<file path="config.mk">
export PLATFORM = ihp-sg13g2
export DESIGN_NAME = bcd_field_scheduler_flat
export DESIGN_NICKNAME = d
export VERILOG_FILES = /design/src/rtl/bcd_field_scheduler_pkg.sv /design/src/rtl/bcd_field_scheduler_if.sv /design/src/rtl/bcd_field_scheduler_shadow_bank.sv /design/src/rtl/bcd_field_scheduler.sv /design/src/flat_wrapper.sv
export SDC_FILE = /design/constraint.sdc
export NUM_CORES = 1
export LEC_CHECK = 0
export ABC_AREA = 1
export BUFFER_PORTS_ARGS = -buffer_cell sg13g2_buf_2
export CAP_MARGIN = 20
export CORE_MARGIN = 30
export CORE_UTILIZATION = 30
export CTS_CLUSTER_DIAMETER = 80
export DETAILED_ROUTE_END_ITERATION = 6
export SYNTH_ARGS = -nofsm -noshare
export SYNTH_HDL_FRONTEND = slang
export SYNTH_SLANG_ARGS = --single-unit
</file>
<file path="constraint.sdc">
create_clock -name clk -period 5.1 [get_ports clk]
set_input_delay 0.51 -clock clk [delete_from_list [all_inputs] [get_ports clk]]
set_output_delay 0.51 -clock clk [all_outputs]
set_load 0.1 [all_outputs]
</file>
<file path="src/rtl/bcd_field_scheduler_pkg.sv">
// Shared types and constants for the time-sharing BCD field scheduler.
// Field order is the order fields are fed to the external converter.
package bcd_field_scheduler_pkg;

    typedef enum logic [2:0] {
        ST_GAP     = 3'd0,
        ST_SNAP    = 3'd1,
        ST_ISSUE   = 3'd2,
        ST_WAIT    = 3'd3,
        ST_STORE   = 3'd4,
        ST_PUBLISH = 3'd5
    } sched_state_e;

    typedef logic [2:0] fld_idx_t;

    localparam fld_idx_t FLD_SEC  = 3'd0;
    localparam fld_idx_t FLD_MIN  = 3'd1;
    localparam fld_idx_t FLD_HOUR = 3'd2;
    localparam fld_idx_t FLD_DAY  = 3'd3;
    localparam fld_idx_t FLD_MON  = 3'd4;
    localparam fld_idx_t FLD_YEAR = 3'd5;

    localparam logic [3:0] ERR_DIGIT = 4'hF;

    // Element 0 holds the second, element 5 the year.
    typedef logic [5:0][7:0] snap_t;

    typedef struct packed {
        logic [3:0] hun_year;
        logic [3:0] ten_year;
        logic [3:0] one_year;
        logic [3:0] ten_mon;
        logic [3:0] one_mon;
        logic [3:0] ten_day;
        logic [3:0] one_day;
        logic [3:0] ten_hour;
        logic [3:0] one_hour;
        logic [3:0] ten_min;
        logic [3:0] one_min;
        logic [3:0] ten_sec;
        logic [3:0] one_sec;
    } bcd_frame_t;

    function automatic logic [7:0] field_of(input snap_t s, input fld_idx_t i);
        logic [7:0] r;
        case (i)
            FLD_SEC:  r = s[0];
            FLD_MIN:  r = s[1];
            FLD_HOUR: r = s[2];
            FLD_DAY:  r = s[3];
            FLD_MON:  r = s[4];
            FLD_YEAR: r = s[5];
            default:  r = 8'd0;
        endcase
        return r;
    endfunction

endpackage

</file>
<file path="src/rtl/bcd_field_scheduler_if.sv">
// Handshake between the scheduler (master) and the shared bin2bcd converter (slave).
interface bcd_field_scheduler_if;
    import bcd_field_scheduler_pkg::*;

    logic       conv_start;
    logic [7:0] conv_bin;
    logic       conv_done;
    logic [3:0] conv_hun;
    logic [3:0] conv_ten;
    logic [3:0] conv_one;

    modport master (
        output conv_start, conv_bin,
        input  conv_done, conv_hun, conv_ten, conv_one
    );

    modport slave (
        input  conv_start, conv_bin,
        output conv_done, conv_hun, conv_ten, conv_one
    );

endinterface

</file>
<file path="src/rtl/bcd_field_scheduler_shadow_bank.sv">
// Shadow digit registers filled one field at a time, copied to the visible
// frame only on publish so the outputs never show a partly updated sweep.
module bcd_shadow_bank
    import bcd_field_scheduler_pkg::*;
(
    input  logic       clk,
    input  logic       rst,
    input  logic       wr_en,
    input  fld_idx_t   wr_idx,
    input  logic [3:0] wr_hun,
    input  logic [3:0] wr_ten,
    input  logic [3:0] wr_one,
    input  logic       pub_en,
    output bcd_frame_t frame
);

    bcd_frame_t shadow_q, shadow_d;
    bcd_frame_t frame_q, frame_d;

    // Next shadow/frame contents: indexed field write, whole-frame publish copy.
    always_comb begin
        shadow_d = shadow_q;
        frame_d  = frame_q;
        if (wr_en) begin
            case (wr_idx)
                FLD_SEC: begin
                    shadow_d.ten_sec = wr_ten;
                    shadow_d.one_sec = wr_one;
                end
                FLD_MIN: begin
                    shadow_d.ten_min = wr_ten;
                    shadow_d.one_min = wr_one;
                end
                FLD_HOUR: begin
                    shadow_d.ten_hour = wr_ten;
                    shadow_d.one_hour = wr_one;
                end
                FLD_DAY: begin
                    shadow_d.ten_day = wr_ten;
                    shadow_d.one_day = wr_one;
                end
                FLD_MON: begin
                    shadow_d.ten_mon = wr_ten;
                    shadow_d.one_mon = wr_one;
                end
                FLD_YEAR: begin
                    shadow_d.hun_year = wr_hun;
                    shadow_d.ten_year = wr_ten;
                    shadow_d.one_year = wr_one;
                end
                default: begin
                    shadow_d = shadow_q;
                end
            endcase
        end else begin
            shadow_d = shadow_q;
        end
        if (pub_en) begin
            frame_d = shadow_q;
        end else begin
            frame_d = frame_q;
        end
    end

    // Shadow and published frame registers.
    always_ff @(posedge clk or posedge rst) begin
        if (rst) begin
            shadow_q <= '0;
            frame_q  <= '0;
        end else begin
            shadow_q <= shadow_d;
            frame_q  <= frame_d;
        end
    end

    assign frame = frame_q;

endmodule

</file>
<file path="src/rtl/bcd_field_scheduler.sv">
// Time-shares one external binary-to-BCD converter across the six time/date
// fields and publishes a coherent 13-digit frame after each sweep.
module bcd_field_scheduler
    import bcd_field_scheduler_pkg::*;
#(
    parameter int TIMEOUT  = 16,
    parameter int SCAN_GAP = 64
)
(
    input  logic        clk,
    input  logic        rst,
    input  logic        force_scan,
    input  logic [7:0]  year,
    input  logic [7:0]  month,
    input  logic [7:0]  day,
    input  logic [7:0]  hour,
    input  logic [7:0]  minute,
    input  logic [7:0]  second,
    bcd_field_scheduler_if.master conv,
    output logic [3:0]  hunYear,
    output logic [3:0]  tenYear,
    output logic [3:0]  oneYear,
    output logic [3:0]  tenMonth,
    output logic [3:0]  oneMonth,
    output logic [3:0]  tenDay,
    output logic [3:0]  oneDay,
    output logic [3:0]  tenHour,
    output logic [3:0]  oneHour,
    output logic [3:0]  tenMinute,
    output logic [3:0]  oneMinute,
    output logic [3:0]  tenSecond,
    output logic [3:0]  oneSecond,
    output logic        frame_valid,
    output logic        busy,
    output logic        err
);

    localparam int GAP_W = (SCAN_GAP > 1) ? $clog2(SCAN_GAP) : 1;
    localparam int TMO_W = (TIMEOUT > 1) ? $clog2(TIMEOUT) : 1;
    localparam logic [GAP_W-1:0] GAP_LAST = GAP_W'(SCAN_GAP - 1);
    localparam logic [TMO_W-1:0] TMO_LAST = TMO_W'(TIMEOUT - 1);

    sched_state_e     state_q, state_d;
    logic [GAP_W-1:0] gap_cnt_q, gap_cnt_d;
    logic [TMO_W-1:0] tmo_cnt_q, tmo_cnt_d;
    fld_idx_t         idx_q, idx_d;
    snap_t            snap_q, snap_d;
    logic             conv_start_q, conv_start_d;
    logic [7:0]       conv_bin_q, conv_bin_d;
    logic             busy_q, busy_d;
    logic             frame_valid_q, frame_valid_d;
    logic             err_q, err_d;

    logic             wr_en_s;
    logic [3:0]       wr_hun_s;
    logic [3:0]       wr_ten_s;
    logic [3:0]       wr_one_s;
    logic             pub_en_s;
    bcd_frame_t       frame_s;

    // Next-state and registered-output logic of the sweep sequencer.
    always_comb begin
        state_d       = state_q;
        gap_cnt_d     = gap_cnt_q;
        tmo_cnt_d     = tmo_cnt_q;
        idx_d         = idx_q;
        snap_d        = snap_q;
        conv_start_d  = 1'b0;
        conv_bin_d    = conv_bin_q;
        busy_d        = busy_q;
        frame_valid_d = 1'b0;
        err_d         = err_q;
        wr_en_s       = 1'b0;
        wr_hun_s      = conv.conv_hun;
        wr_ten_s      = conv.conv_ten;
        wr_one_s      = conv.conv_one;
        pub_en_s      = 1'b0;

        case (state_q)
            ST_GAP: begin
                if (force_scan || (gap_cnt_q == GAP_LAST)) begin
                    state_d   = ST_SNAP;
                    gap_cnt_d = '0;
                    busy_d    = 1'b1;
                end else begin
                    gap_cnt_d = gap_cnt_q + GAP_W'(1);
                end
            end
            ST_SNAP: begin
                snap_d       = {year, month, day, hour, minute, second};
                idx_d        = FLD_SEC;
                conv_bin_d   = second;
                conv_start_d = 1'b1;
                state_d      = ST_ISSUE;
            end
            ST_ISSUE: begin
                tmo_cnt_d = '0;
                state_d   = ST_WAIT;
            end
            ST_WAIT: begin
                // The converter result is only valid in the done cycle, so it
                // goes straight into the shadow bank here.
                if (conv.conv_done) begin
                    wr_en_s = 1'b1;
                    state_d = ST_STORE;
                end else if (tmo_cnt_q == TMO_LAST) begin
                    wr_en_s  = 1'b1;
                    wr_hun_s = ERR_DIGIT;
                    wr_ten_s = ERR_DIGIT;
                    wr_one_s = ERR_DIGIT;
                    err_d    = 1'b1;
                    state_d  = ST_STORE;
                end else begin
                    tmo_cnt_d = tmo_cnt_q + TMO_W'(1);
                end
            end
            ST_STORE: begin
                if (idx_q == FLD_YEAR) begin
                    pub_en_s      = 1'b1;
                    frame_valid_d = 1'b1;
                    busy_d        = 1'b0;
                    state_d       = ST_PUBLISH;
                end else begin
                    idx_d        = idx_q + 3'd1;
                    conv_bin_d   = field_of(snap_q, idx_q + 3'd1);
                    conv_start_d = 1'b1;
                    state_d      = ST_ISSUE;
                end
            end
            ST_PUBLISH: begin
                gap_cnt_d = '0;
                state_d   = ST_GAP;
            end
            default: begin
                state_d   = ST_GAP;
                gap_cnt_d = '0;
                busy_d    = 1'b0;
            end
        endcase
    end

    // Sequencer state, counters, snapshot and output registers.
    always_ff @(posedge clk or posedge rst) begin
        if (rst) begin
            state_q       <= ST_GAP;
            gap_cnt_q     <= '0;
            tmo_cnt_q     <= '0;
            idx_q         <= FLD_SEC;
            snap_q        <= '0;
            conv_start_q  <= 1'b0;
            conv_bin_q    <= 8'd0;
            busy_q        <= 1'b0;
            frame_valid_q <= 1'b0;
            err_q         <= 1'b0;
        end else begin
            state_q       <= state_d;
            gap_cnt_q     <= gap_cnt_d;
            tmo_cnt_q     <= tmo_cnt_d;
            idx_q         <= idx_d;
            snap_q        <= snap_d;
            conv_start_q  <= conv_start_d;
            conv_bin_q    <= conv_bin_d;
            busy_q        <= busy_d;
            frame_valid_q <= frame_valid_d;
            err_q         <= err_d;
        end
    end

    bcd_shadow_bank u_shadow_bank (
        .clk    (clk),
        .rst    (rst),
        .wr_en  (wr_en_s),
        .wr_idx (idx_q),
        .wr_hun (wr_hun_s),
        .wr_ten (wr_ten_s),
        .wr_one (wr_one_s),
        .pub_en (pub_en_s),
        .frame  (frame_s)
    );

    assign conv.conv_start = conv_start_q;
    assign conv.conv_bin   = conv_bin_q;

    assign hunYear   = frame_s.hun_year;
    assign tenYear   = frame_s.ten_year;
    assign oneYear   = frame_s.one_year;
    assign tenMonth  = frame_s.ten_mon;
    assign oneMonth  = frame_s.one_mon;
    assign tenDay    = frame_s.ten_day;
    assign oneDay    = frame_s.one_day;
    assign tenHour   = frame_s.ten_hour;
    assign oneHour   = frame_s.one_hour;
    assign tenMinute = frame_s.ten_min;
    assign oneMinute = frame_s.one_min;
    assign tenSecond = frame_s.ten_sec;
    assign oneSecond = frame_s.one_sec;

    assign frame_valid = frame_valid_q;
    assign busy        = busy_q;
    assign err         = err_q;

endmodule
</file>
<file path="src/flat_wrapper.sv">
// flat-port wrapper written by rule: the top's interface ports become plain ports
module bcd_field_scheduler_flat import bcd_field_scheduler_pkg::*;
#(
    parameter int TIMEOUT  = 16,
    parameter int SCAN_GAP = 64
)
  (clk, rst, force_scan, year, month, day, hour, minute, second, hunYear, tenYear, oneYear, tenMonth, oneMonth, tenDay, oneDay, tenHour, oneHour, tenMinute, oneMinute, tenSecond, oneSecond, frame_valid, busy, err, conv_conv_start, conv_conv_bin, conv_conv_done, conv_conv_hun, conv_conv_ten, conv_conv_one);
  bcd_field_scheduler_if conv_i ();
  input  logic clk;
  input  logic rst;
  input  logic force_scan;
  input  logic [7:0] year;
  input  logic [7:0] month;
  input  logic [7:0] day;
  input  logic [7:0] hour;
  input  logic [7:0] minute;
  input  logic [7:0] second;
  output logic [3:0] hunYear;
  output logic [3:0] tenYear;
  output logic [3:0] oneYear;
  output logic [3:0] tenMonth;
  output logic [3:0] oneMonth;
  output logic [3:0] tenDay;
  output logic [3:0] oneDay;
  output logic [3:0] tenHour;
  output logic [3:0] oneHour;
  output logic [3:0] tenMinute;
  output logic [3:0] oneMinute;
  output logic [3:0] tenSecond;
  output logic [3:0] oneSecond;
  output logic frame_valid;
  output logic busy;
  output logic err;
  output wire logic [$bits(conv_i.conv_start)-1:0] conv_conv_start;
  output wire logic [$bits(conv_i.conv_bin)-1:0] conv_conv_bin;
  input wire logic [$bits(conv_i.conv_done)-1:0] conv_conv_done;
  input wire logic [$bits(conv_i.conv_hun)-1:0] conv_conv_hun;
  input wire logic [$bits(conv_i.conv_ten)-1:0] conv_conv_ten;
  input wire logic [$bits(conv_i.conv_one)-1:0] conv_conv_one;
  assign conv_conv_start = conv_i.conv_start;
  assign conv_conv_bin = conv_i.conv_bin;
  assign conv_i.conv_done = conv_conv_done;
  assign conv_i.conv_hun = conv_conv_hun;
  assign conv_i.conv_ten = conv_conv_ten;
  assign conv_i.conv_one = conv_conv_one;
  bcd_field_scheduler #(.TIMEOUT(TIMEOUT), .SCAN_GAP(SCAN_GAP)) u_core (.clk(clk), .rst(rst), .force_scan(force_scan), .year(year), .month(month), .day(day), .hour(hour), .minute(minute), .second(second), .conv(conv_i), .hunYear(hunYear), .tenYear(tenYear), .oneYear(oneYear), .tenMonth(tenMonth), .oneMonth(oneMonth), .tenDay(tenDay), .oneDay(oneDay), .tenHour(tenHour), .oneHour(oneHour), .tenMinute(tenMinute), .oneMinute(oneMinute), .tenSecond(tenSecond), .oneSecond(oneSecond), .frame_valid(frame_valid), .busy(busy), .err(err));
endmodule
</file>
==> impl_metrics.toml, run 1 <==
[setup_path]
crit_path_end_kind = "flop"
worstReg2RegStart = "u_core.idx_q[0]"
cp-endpoint = "u_core.u_shadow_bank.frame[47]"
critical_path_class = "flop to flop"
cp_num_buf_inv = 6
critPathTopFamily = "buffers and inverters"
crit_required_ps = 5360
rrSetupSlack_ps = 3040
startpoint = "u_core.idx_q[0]"
cp-start-kind = "flop"
slowest_stage = "dfrbpq_1"
cp_cell_sequence = "inv_2 > nor2_1 > nand2_1 > nor2_2 > buf_1 > buf_1 > buf_1 > buf_1 > buf_1 > mux2_1"
reg2reg_to = "u_core.u_shadow_bank.frame[47]"
cpPeakStageDelay_ps = 250
crit_fanout = 8
crit_cells = 10
cp_common_cell = "buf_1"
cp.arrival_ps = 2310
r2r_cells = 10

[logic_synthesis]
synth-seq-cells = 180
syn_nets = 821
yosys_warnings = 1
syn_area_per_cell_um2 = 19.13
synthTopCellsByArea = "dfrbpq_1 61%, nand2_1 13%, mux2_1 10%"
synth_top_area_share_pct = 60.90
ys_seq_area_share_pct = 60.90
synth_compound_area_share_pct = 3.295
yosys.area.top_type = "dfrbpq_1"
synth_comb_area_leader = "simple AND/OR/NAND/NOR gates"
synth_xor_area_share_pct = 0.4010
synth.mux.area_fraction_pct = 10.15
syn_area_mm2 = 0.01448
syn_inst = 757
ys_types = 30
synthSimpleGateAreaFrac_pct = 20.74

[cells_and_area]
n_antenna_cell = 0
final_cell_mix = "250 x nand2_1, 180 x dfrbpq_1, 127 x buf_2, 81 x mux2_1, 64 x buf_1"
final_common_cell = "nand2_1"
area_delta_synth_final_pct = 19.01
final_layout_size_suffix_gt1_share_pct = 21.89
nNetsFinal = 1036

[outcome]
violations = "max-fanout violations"
status = "complete, but fails checks"

[sta]
fmax_ghz = 0.4865
finalWorstPathRequiredPeriod_ps = 2055
slew_headroom_pct = 85.09
fanout_violations = 1
min_period_over_period_pct = 40.30
fin_skew_ps = 9.745
slew_viol_final = 0
fin_setup_tns_ps = 0
tightest_slew_ps = 373.7
setup_slack_ps = 3045
grt_setup_unrepaired = "no"
hold_viol_final = 0
finalSetupViolations = 0

[floorplanning]
die_w_um = 279.7
die_h_um = 279.7
num_rows = 58
die-area_mm2 = 0.07823
start_util_pct = 30.11
core_region_area_mm2 = 0.04809
io_pins = 128
n_tap_cell = 0

[routing]
routedWlPerCell_um = 30.69
wl_metal4_um = 232
drc = 0
route.vias.total = 5677
drt-metal2-wl_um = 16180
drt-pass1-iter-count = 4
wl_um = 30140
ant_nets = 0
first_iter_violations = 221
metal3_length_um = 13730
viasPerCell = 5.781

[clock_network]
cts_tree = "built"
cts_buffer_depth = 3
ctsHoldBuffers = 0
cts_htree_levels = 5
cts_buffers = 49
cts_setup_buffers = 0
cts_root_buf = "buf_8"
cts.sinks = 180
cts.clk_slew.worst_paths_ps = 30
cts-resized-gates = 0
clkLatencyLatePin_ps = 370

[global_route]
grt_pass1_wl_um = 45050
antenna_found_initial = 0
grt_use_total_pct = 5.123
grt_pass1_vias = 6186
grt_max_degree = 17
gr-total-overflow = 0

[flow_run]
drv_cap = 0

[power_and_ir_drop]
pwr-share-comb_pct = 18.6
seqPwrFrac_pct = 53.1
switching_power_mw = 1.178
peakVddDrop_v = 0.006926
p_sw_share_pct = 23.99
p_int_mw = 3.732
p_clk_share_pct = 28.3
power_leakage_nw = 2031
powerDensity_mw_per_mm2 = 285.1

[placed_design]
place.gp.congestion = 0.5182
place.port_buffers = 127
dp_hpwl_um = 23930
place_ws_ps = 2998

[min_path]
hold_path.class = "flop to flop"
-- per-stage QoR --
stage | hold slack (ps) | total power, mW | cell area [µm²] | std cells | utilization (%)
final | 283.2 | 4.912 | 17230 | 982 | 35.83
after global placement | 274.1 | 3.529 | 15660 | 921 | 32.57
after detailed placement | 275.2 | 3.544 | 15660 | 921 | 32.57
after floorplan | 265.1 | 3.311 | 14480 | 757 | -
after CTS | 282.4 | 4.938 | 17230 | 982 | 35.83
after global routing | 273.1 | 5.127 | 17230 | 982 | 35.83
-- how the worst min path moves through the flow --
stage,start,slack [ps],endpoint,depth (start not counted)
floorplan,u_core.u_shadow_bank.shadow_q[0],270,u_core.u_shadow_bank.shadow_q[0],2
global placement,u_core.err,270,u_core.err,1
detailed placement,u_core.err,280,u_core.err,1
CTS,u_core.err,280,u_core.err,1
global route,hour[7],270,u_core.snap_q[23],3
finish,u_core.err,280,u_core.err,1
-- layer usage --
metal	track usage (%)	share of wire, %
Metal5	0	0
Metal2	12.43	54
Metal3	8.394	46
Metal4	0.07742	0.77
-- flip-flops by register name, indices dropped and copies added (netlist names) --
register	cells
u_core.conv.conv_bin	8
u_core.err	1
u_core.u_shadow_bank.frame	52
u_core.busy	1
u_core.state_q	3
u_core.conv.conv_start	1
u_core.snap_q	48
u_core.u_shadow_bank.shadow_q	52
u_core.tmo_cnt_q	4
u_core.gap_cnt_q	6
u_core.idx_q	3
u_core.frame_valid	1
-- power groups by stage --
| stage | combinational [mW] | sequential [mW] | clock (mW) |
|---|---|---|---|
| after floorplan | 0.585 | 2.73 | 0 |
| after global placement | 0.906 | 2.62 | 0 |
| after detailed placement | 0.916 | 2.63 | 0 |
| after CTS | 0.921 | 2.61 | 1.41 |
| after global routing | 1.02 | 2.64 | 1.47 |
| final | 0.913 | 2.61 | 1.39 |
-- final cells by class --
type,instances,area [µm²]
clock buffers,49,1504
inverters,37,221.4
fillers,3040,30860
flip-flops and latches,180,8818
repair buffers,191,1617
clock inverters,12,65.32
multi-input cells,513,5008
-- cell families after synthesis --
kind of cell | after synthesis
AND/OR/NAND/NOR | 379
flip-flops | 180
multiplexers | 81
buffers and inverters | 64
AO/OA/AOI/OAI | 49
XOR/XNOR | 4
-- synth_stat cells (all sizes together) --
cell type and instances:
o21ai 14, nand2 262, dfrbpq 180, nor2b 5, a21oi 32, nand4 2
inv 37, mux2 81, nand2b 14, a22oi 3, xnor2 3, nand3 27
nor4 4, buf 27, xor2 1, and2 1, nor3 7, nor2 55
nand3b 2
Power figures use the tool's default switching activity.
==> run 2: changes to the inputs <==
Clock period 5.1 ns to 1.65 ns, I/O delays scaled along.
==> run 2 against run 1 <==
  * Power grew to 3.1 times the previous value
  * Utilization grew 2.0 points
  * The run still ends with max-fanout violations unresolved
  * Critical path depth shrank 3
  * Register-to-register slack lost 2800 ps
  * Clock skew grew 1.8 ps
  * Die area is the same
  * Combinational power grew to 3.2 times the previous value
==> impl_metrics.toml, run 2 (synthesis results as in run 1) <==
[clock_network]
cts.sinks = 180
cts.clk_slew.worst_paths_ps = 30
cts_buffer_depth = 3
cts_tree = "built"
clkLatencyLatePin_ps = 370
cts_root_buf = "buf_8"
cts_htree_levels = 5
cts_setup_buffers = 0
cts_buffers = 49

[floorplanning]
start_util_pct = 30.11
n_tap_cell = 0
die_w_um = 279.7
io_pins = 128
die-area_mm2 = 0.07823
core_region_area_mm2 = 0.04809
num_rows = 58
die_h_um = 279.7

[sta]
slew_headroom_pct = 86.32
fmax_ghz = 0.7349
finalSetupViolations = 0
fanout_violations = 1
hold_ws_ps = 14.29
grt_setup_unrepaired = "no"
fin_setup_tns_ps = 0
slew_viol_final = 0
tightest_slew_ps = 343.0
finalWorstPathRequiredPeriod_ps = 1361
hold_viol_final = 0
fin_skew_ps = 11.54
min_period_over_period_pct = 82.47

[cells_and_area]
final_common_cell = "nand2_1"
nNetsFinal = 1094
final_layout_size_suffix_gt1_share_pct = 21.73
n_antenna_cell = 0
area_delta_synth_final_pct = 25.55
seqCellArea_mm2 = 0.008818
nFillCells = 2980
multi_input_area_mm2 = 0.005008
final_cells = 1040
final_cell_mix = "250 x nand2_1, 180 x dfrbpq_1, 133 x buf_2, 81 x mux2_1, 62 x buf_1"

[setup_path]
crit_fanout = 8
critical_path_class = "flop to flop"
cp-start-kind = "flop"
cp.arrival_ps = 1610
worstReg2RegStart = "u_core.idx_q[2]"
crit_path_end_kind = "flop"
crit_required_ps = 1900
startpoint = "u_core.idx_q[2]"

[placed_design]
place.port_buffers = 127
dp_cells = 929
dp_hpwl_um = 24100
place.gp.congestion = 0.5212

[routing]
drc = 0
first_iter_violations = 228
drt-pass1-iter-count = 5
route.vias.total = 5820
routedWlPerCell_um = 29.64
viasPerCell = 5.596
wl_um = 30820
ant_nets = 0

[global_route]
antenna_found_initial = 0
grt_pass1_vias = 6235
grt_max_degree = 17
gr-total-overflow = 0
grt_pass1_wl_um = 46020
grt_use_total_pct = 5.266

[power_and_ir_drop]
pwr-share-comb_pct = 19.2
powerDensity_mw_per_mm2 = 841.3
p_clk_share_pct = 28.0
p_sw_share_pct = 23.77
switching_power_mw = 3.636
power_leakage_nw = 1988
seqPwrFrac_pct = 52.8
finalPower_mw = 15.30
p_int_mw = 11.66
peakVddDrop_v = 0.009376

[outcome]
violations = "max-fanout violations"
status = "complete, but fails checks"

[flow_run]
drv_cap = 0

[min_path]
hold_start = "day[0]"
hold_path.class = "input pin to flop"
-- run 2: worst max-delay path: stages (launching register included) --
cell and delay [ps]:
dfrbpq_1 240, buf_1 180, inv_1 150, buf_1 170, nand2_1 120, nand2b_1 250, nand2_1 80, nand2_1 50
-- run 2: path summary, 6_finish.rpt --
kind / end / slack [ps] / cells past startpoint
max: u_core.u_shadow_bank.shadow_q[4] / 290 / 7
min: u_core.snap_q[24] / 10 / 2
max reg2reg: u_core.u_shadow_bank.shadow_q[4] / 290 / 7
min reg2reg: u_core.busy / 280 / 2
max in group asynchronous: u_core.idx_q[1] / 1060 / 5
min in group asynchronous: u_core.u_shadow_bank.shadow_q[34] / 180 / 3
-- run 2: routing by layer --
| metal | wire length [µm] | share of wire [%] | track usage (%) |
|---|---|---|---|
| Metal5 | 0 | 0 | 0 |
| Metal4 | 286 | 0.93 | 0 |
| Metal3 | 13730 | 45 | 8.543 |
| Metal2 | 16800 | 55 | 12.96 |
-- run 2: per-stage QoR --
stage | setup slack, ps | instance area (µm²) | utilization [%]
3_5_place_dp | 281.7 | 15790 | 32.84
4_1_cts | 284.5 | 18180 | 37.80
6_report | 289.3 | 18180 | 37.80
5_1_grt | 150.7 | 18180 | 37.80
2_1_floorplan | 489.0 | 14490 | -
3_3_place_gp | 303.4 | 15790 | 32.84
-- run 2: repair_timing --
action                                  4_1_cts  5_1_grt
endpoints found under the setup margin        0        0
hold endpoints to repair                     50        0
hold buffers                                 50        0
resized for setup                             0        0
-- run 2: power groups by stage --
stage	clock network, mW	logic, mW	registers, mW
floorplan	0	1.81	8.37
global placement	0	2.83	8.12
detailed placement	0	2.88	8.13
CTS	4.33	2.97	8.09
global route	4.53	3.28	8.18
finish	4.28	2.94	8.08
-- run 2: final cells by class --
type / instances / area share, %
multi-input combinational: 513 / 27.54
inverter: 37 / 1.248
clock inverter: 12 / 0.3593
sequential: 180 / 48.50
clock buffer: 49 / 8.273
timing repair buffer: 249 / 14.07
==> run 3: changes to the inputs <==
Settings changed: ABC_AREA 1 to 0.
Clock period 1.65 ns to 1.4 ns, I/O delays scaled along.
==> run 3 against run 2 <==
  * The run still ends with max-fanout violations unresolved
  * Sequential share of layout area increased by 0.64 points
  * Clock-buffer cell count unchanged
  * Fmax increased by 5.9%
  * Clock skew decreased by 0.86 ps
  * Hold slack got worse by 0.91 ps
  * Flip-flop and latch count unchanged
  * Combinational power increased by 4%
  * Via count decreased by 13%
  * Setup slack got worse by 170 ps
==> impl_metrics.toml, run 3 <==
[floorplanning]
io_pins = 128
start_util_pct = 30.12
num_rows = 58
die_w_um = 279.7
die_h_um = 279.7
n_tap_cell = 0
core_region_area_mm2 = 0.04809
die-area_mm2 = 0.07826

[sta]
grt_setup_unrepaired = "no"
slew_headroom_pct = 88.53
slew_viol_final = 0
fmax_ghz = 0.7786
fin_setup_tns_ps = 0
hold_viol_final = 0
fin_skew_ps = 10.69
finalSetupViolations = 0
fanout_violations = 1
finalWorstPathRequiredPeriod_ps = 1284
min_period_over_period_pct = 91.74
tightest_slew_ps = 287.5

[setup_path]
crit_required_ps = 1650
cp-start-kind = "flop"
cp.arrival_ps = 1540
crit_path_end_kind = "flop"
crit_fanout = 8
rrSetupSlack_ps = 120
critical_path_class = "flop to flop"

[logic_synthesis]
yosys_warnings = 1
ys_seq_area_share_pct = 60.87
synth_top_area_share_pct = 60.87
synthTopCellsByArea = "dfrbpq_1 61%, mux2_1 21%, buf_8 2.8%"
syn_nets = 644
syn_inst = 580
syn_area_per_cell_um2 = 24.98
synth_common_cells = "180 x dfrbpq_1, 164 x mux2_1, 20 x o21ai_1"
yosysMostFrequentCell = "dfrbpq_1"
synth-seq-cells = 180
syn_area_mm2 = 0.01449
synth_ff_type = "dfrbpq_1"
yosys.area.top_type = "dfrbpq_1"
ys_types = 35

[global_route]
grt_max_degree = 17
grt_pass1_vias = 5700
antenna_found_initial = 0
gr-total-overflow = 0
grt_use_total_pct = 4.960
grt_pass1_wl_um = 43190

[placed_design]
place.port_buffers = 127
dp_cells = 739
dp_hpwl_um = 22080
place.gp.congestion = 0.5314
place_area_mm2 = 0.01557

[routing]
route.vias.total = 5053
first_iter_violations = 214
drt-pass1-iter-count = 6
drc = 0
ant_nets = 0
viasPerCell = 5.952
wl_um = 29070
routedWlPerCell_um = 34.23

[power_and_ir_drop]
powerDensity_mw_per_mm2 = 964.0
power_leakage_nw = 2031
peakVddDrop_v = 0.009941

[cells_and_area]
final_cell_mix = "180 x dfrbpq_1, 164 x mux2_1, 147 x buf_2, 53 x buf_1, 49 x dlygate4sd3_1"
final_layout_size_suffix_gt1_share_pct = 25.68
final_cells = 849
nNetsFinal = 903
area_delta_synth_final_pct = 23.86
n_antenna_cell = 0
final_common_cell = "dfrbpq_1"
fin_area_mm2 = 0.01794

[clock_network]
cts.sinks = 180
cts_buffers = 49
cts_root_buf = "buf_8"
cts_tree = "built"
cts.clk_slew.worst_paths_ps = 30
cts_htree_levels = 5
clkLatencyLatePin_ps = 380
cts_setup_buffers = 0
cts_buffer_depth = 3

[min_path]
hold_path.class = "input pin to flop"

[outcome]
status = "complete, but fails checks"
violations = "max-fanout violations"

[flow_run]
drv_cap = 0
-- run 3: worst max-delay path: stages (launching register included) --
cell	delay, ps
dfrbpq_1	240
nand4_1	170
nor2b_1	180
or4_2	390
mux2_1	180
-- run 3: worst paths after layout --
path	startpoint	to	depth (start not counted)
hold reg to reg	u_core.conv.conv_bin[7]	u_core.conv.conv_bin[7]	2
min in group asynchronous	rst	u_core.frame_valid	3
setup reg to reg	u_core.tmo_cnt_q[0]	u_core.u_shadow_bank.shadow_q[30]	4
hold / removal	force_scan	u_core.busy	3
max in group asynchronous	rst	u_core.u_shadow_bank.shadow_q[15]	6
setup / recovery	u_core.tmo_cnt_q[0]	u_core.u_shadow_bank.shadow_q[30]	4
-- run 3: cells by family after synthesis --
logic type                share of synthesized area, %
buffers and inverters                            6.188
muxes                                            21.86
xor gates and xnor gates                        0.1002
DFF                                              60.87
and+or+nand+nor                                  7.114
AOI/OAI and AO/OA                                3.868
-- run 3: timing repair --
item	4_1_cts	5_1_grt
hold buffers	48	1
resized for setup	0	3
hold endpoints to repair	55	2
setup endpoints to repair	0	9
-- run 3: metrics by stage --
step	power, mW	setup WS (ps)	hold slack, ps	util, %
after floorplan	11.59	264.0	247.1	-
after global placement	12.18	135.7	287.5	32.37
after detailed placement	12.23	59.48	291.3	32.37
after CTS	17.38	64.77	4.673	37.26
after global routing	17.99	21.29	22.02	37.31
final	17.30	115.6	13.38	37.31
-- run 3: layer usage --
| layer | GRT usage, % | wire, µm | vias to the layer above |
|---|---|---|---|
| Metal3 | 8.897 | 14280 | 50 |
| Metal1 | - | - | 2725 |
| Metal4 | 0 | 254 | 0 |
| Metal2 | 11.13 | 14530 | 2278 |
| Metal5 | 0 | 0 | - |
-- run 3: power by group --
part	internal [mW]	total, mW	switching, mW
registers	8.67	9.19	0.513
logic	1.57	3.05	1.48
clock network	3.42	5.06	1.64
total	13.7	17.3	3.64
-- run 3: layout make-up --
cell class                      instances  area [µm²]
Clock inverter                         12       65.32
Multi-Input combinational cell        331        4774
Fill cell                            2891       30150
Timing Repair Buffer                  256        2656
Inverter                               21       125.2
Clock buffer                           49        1504
Sequential cell                       180        8818
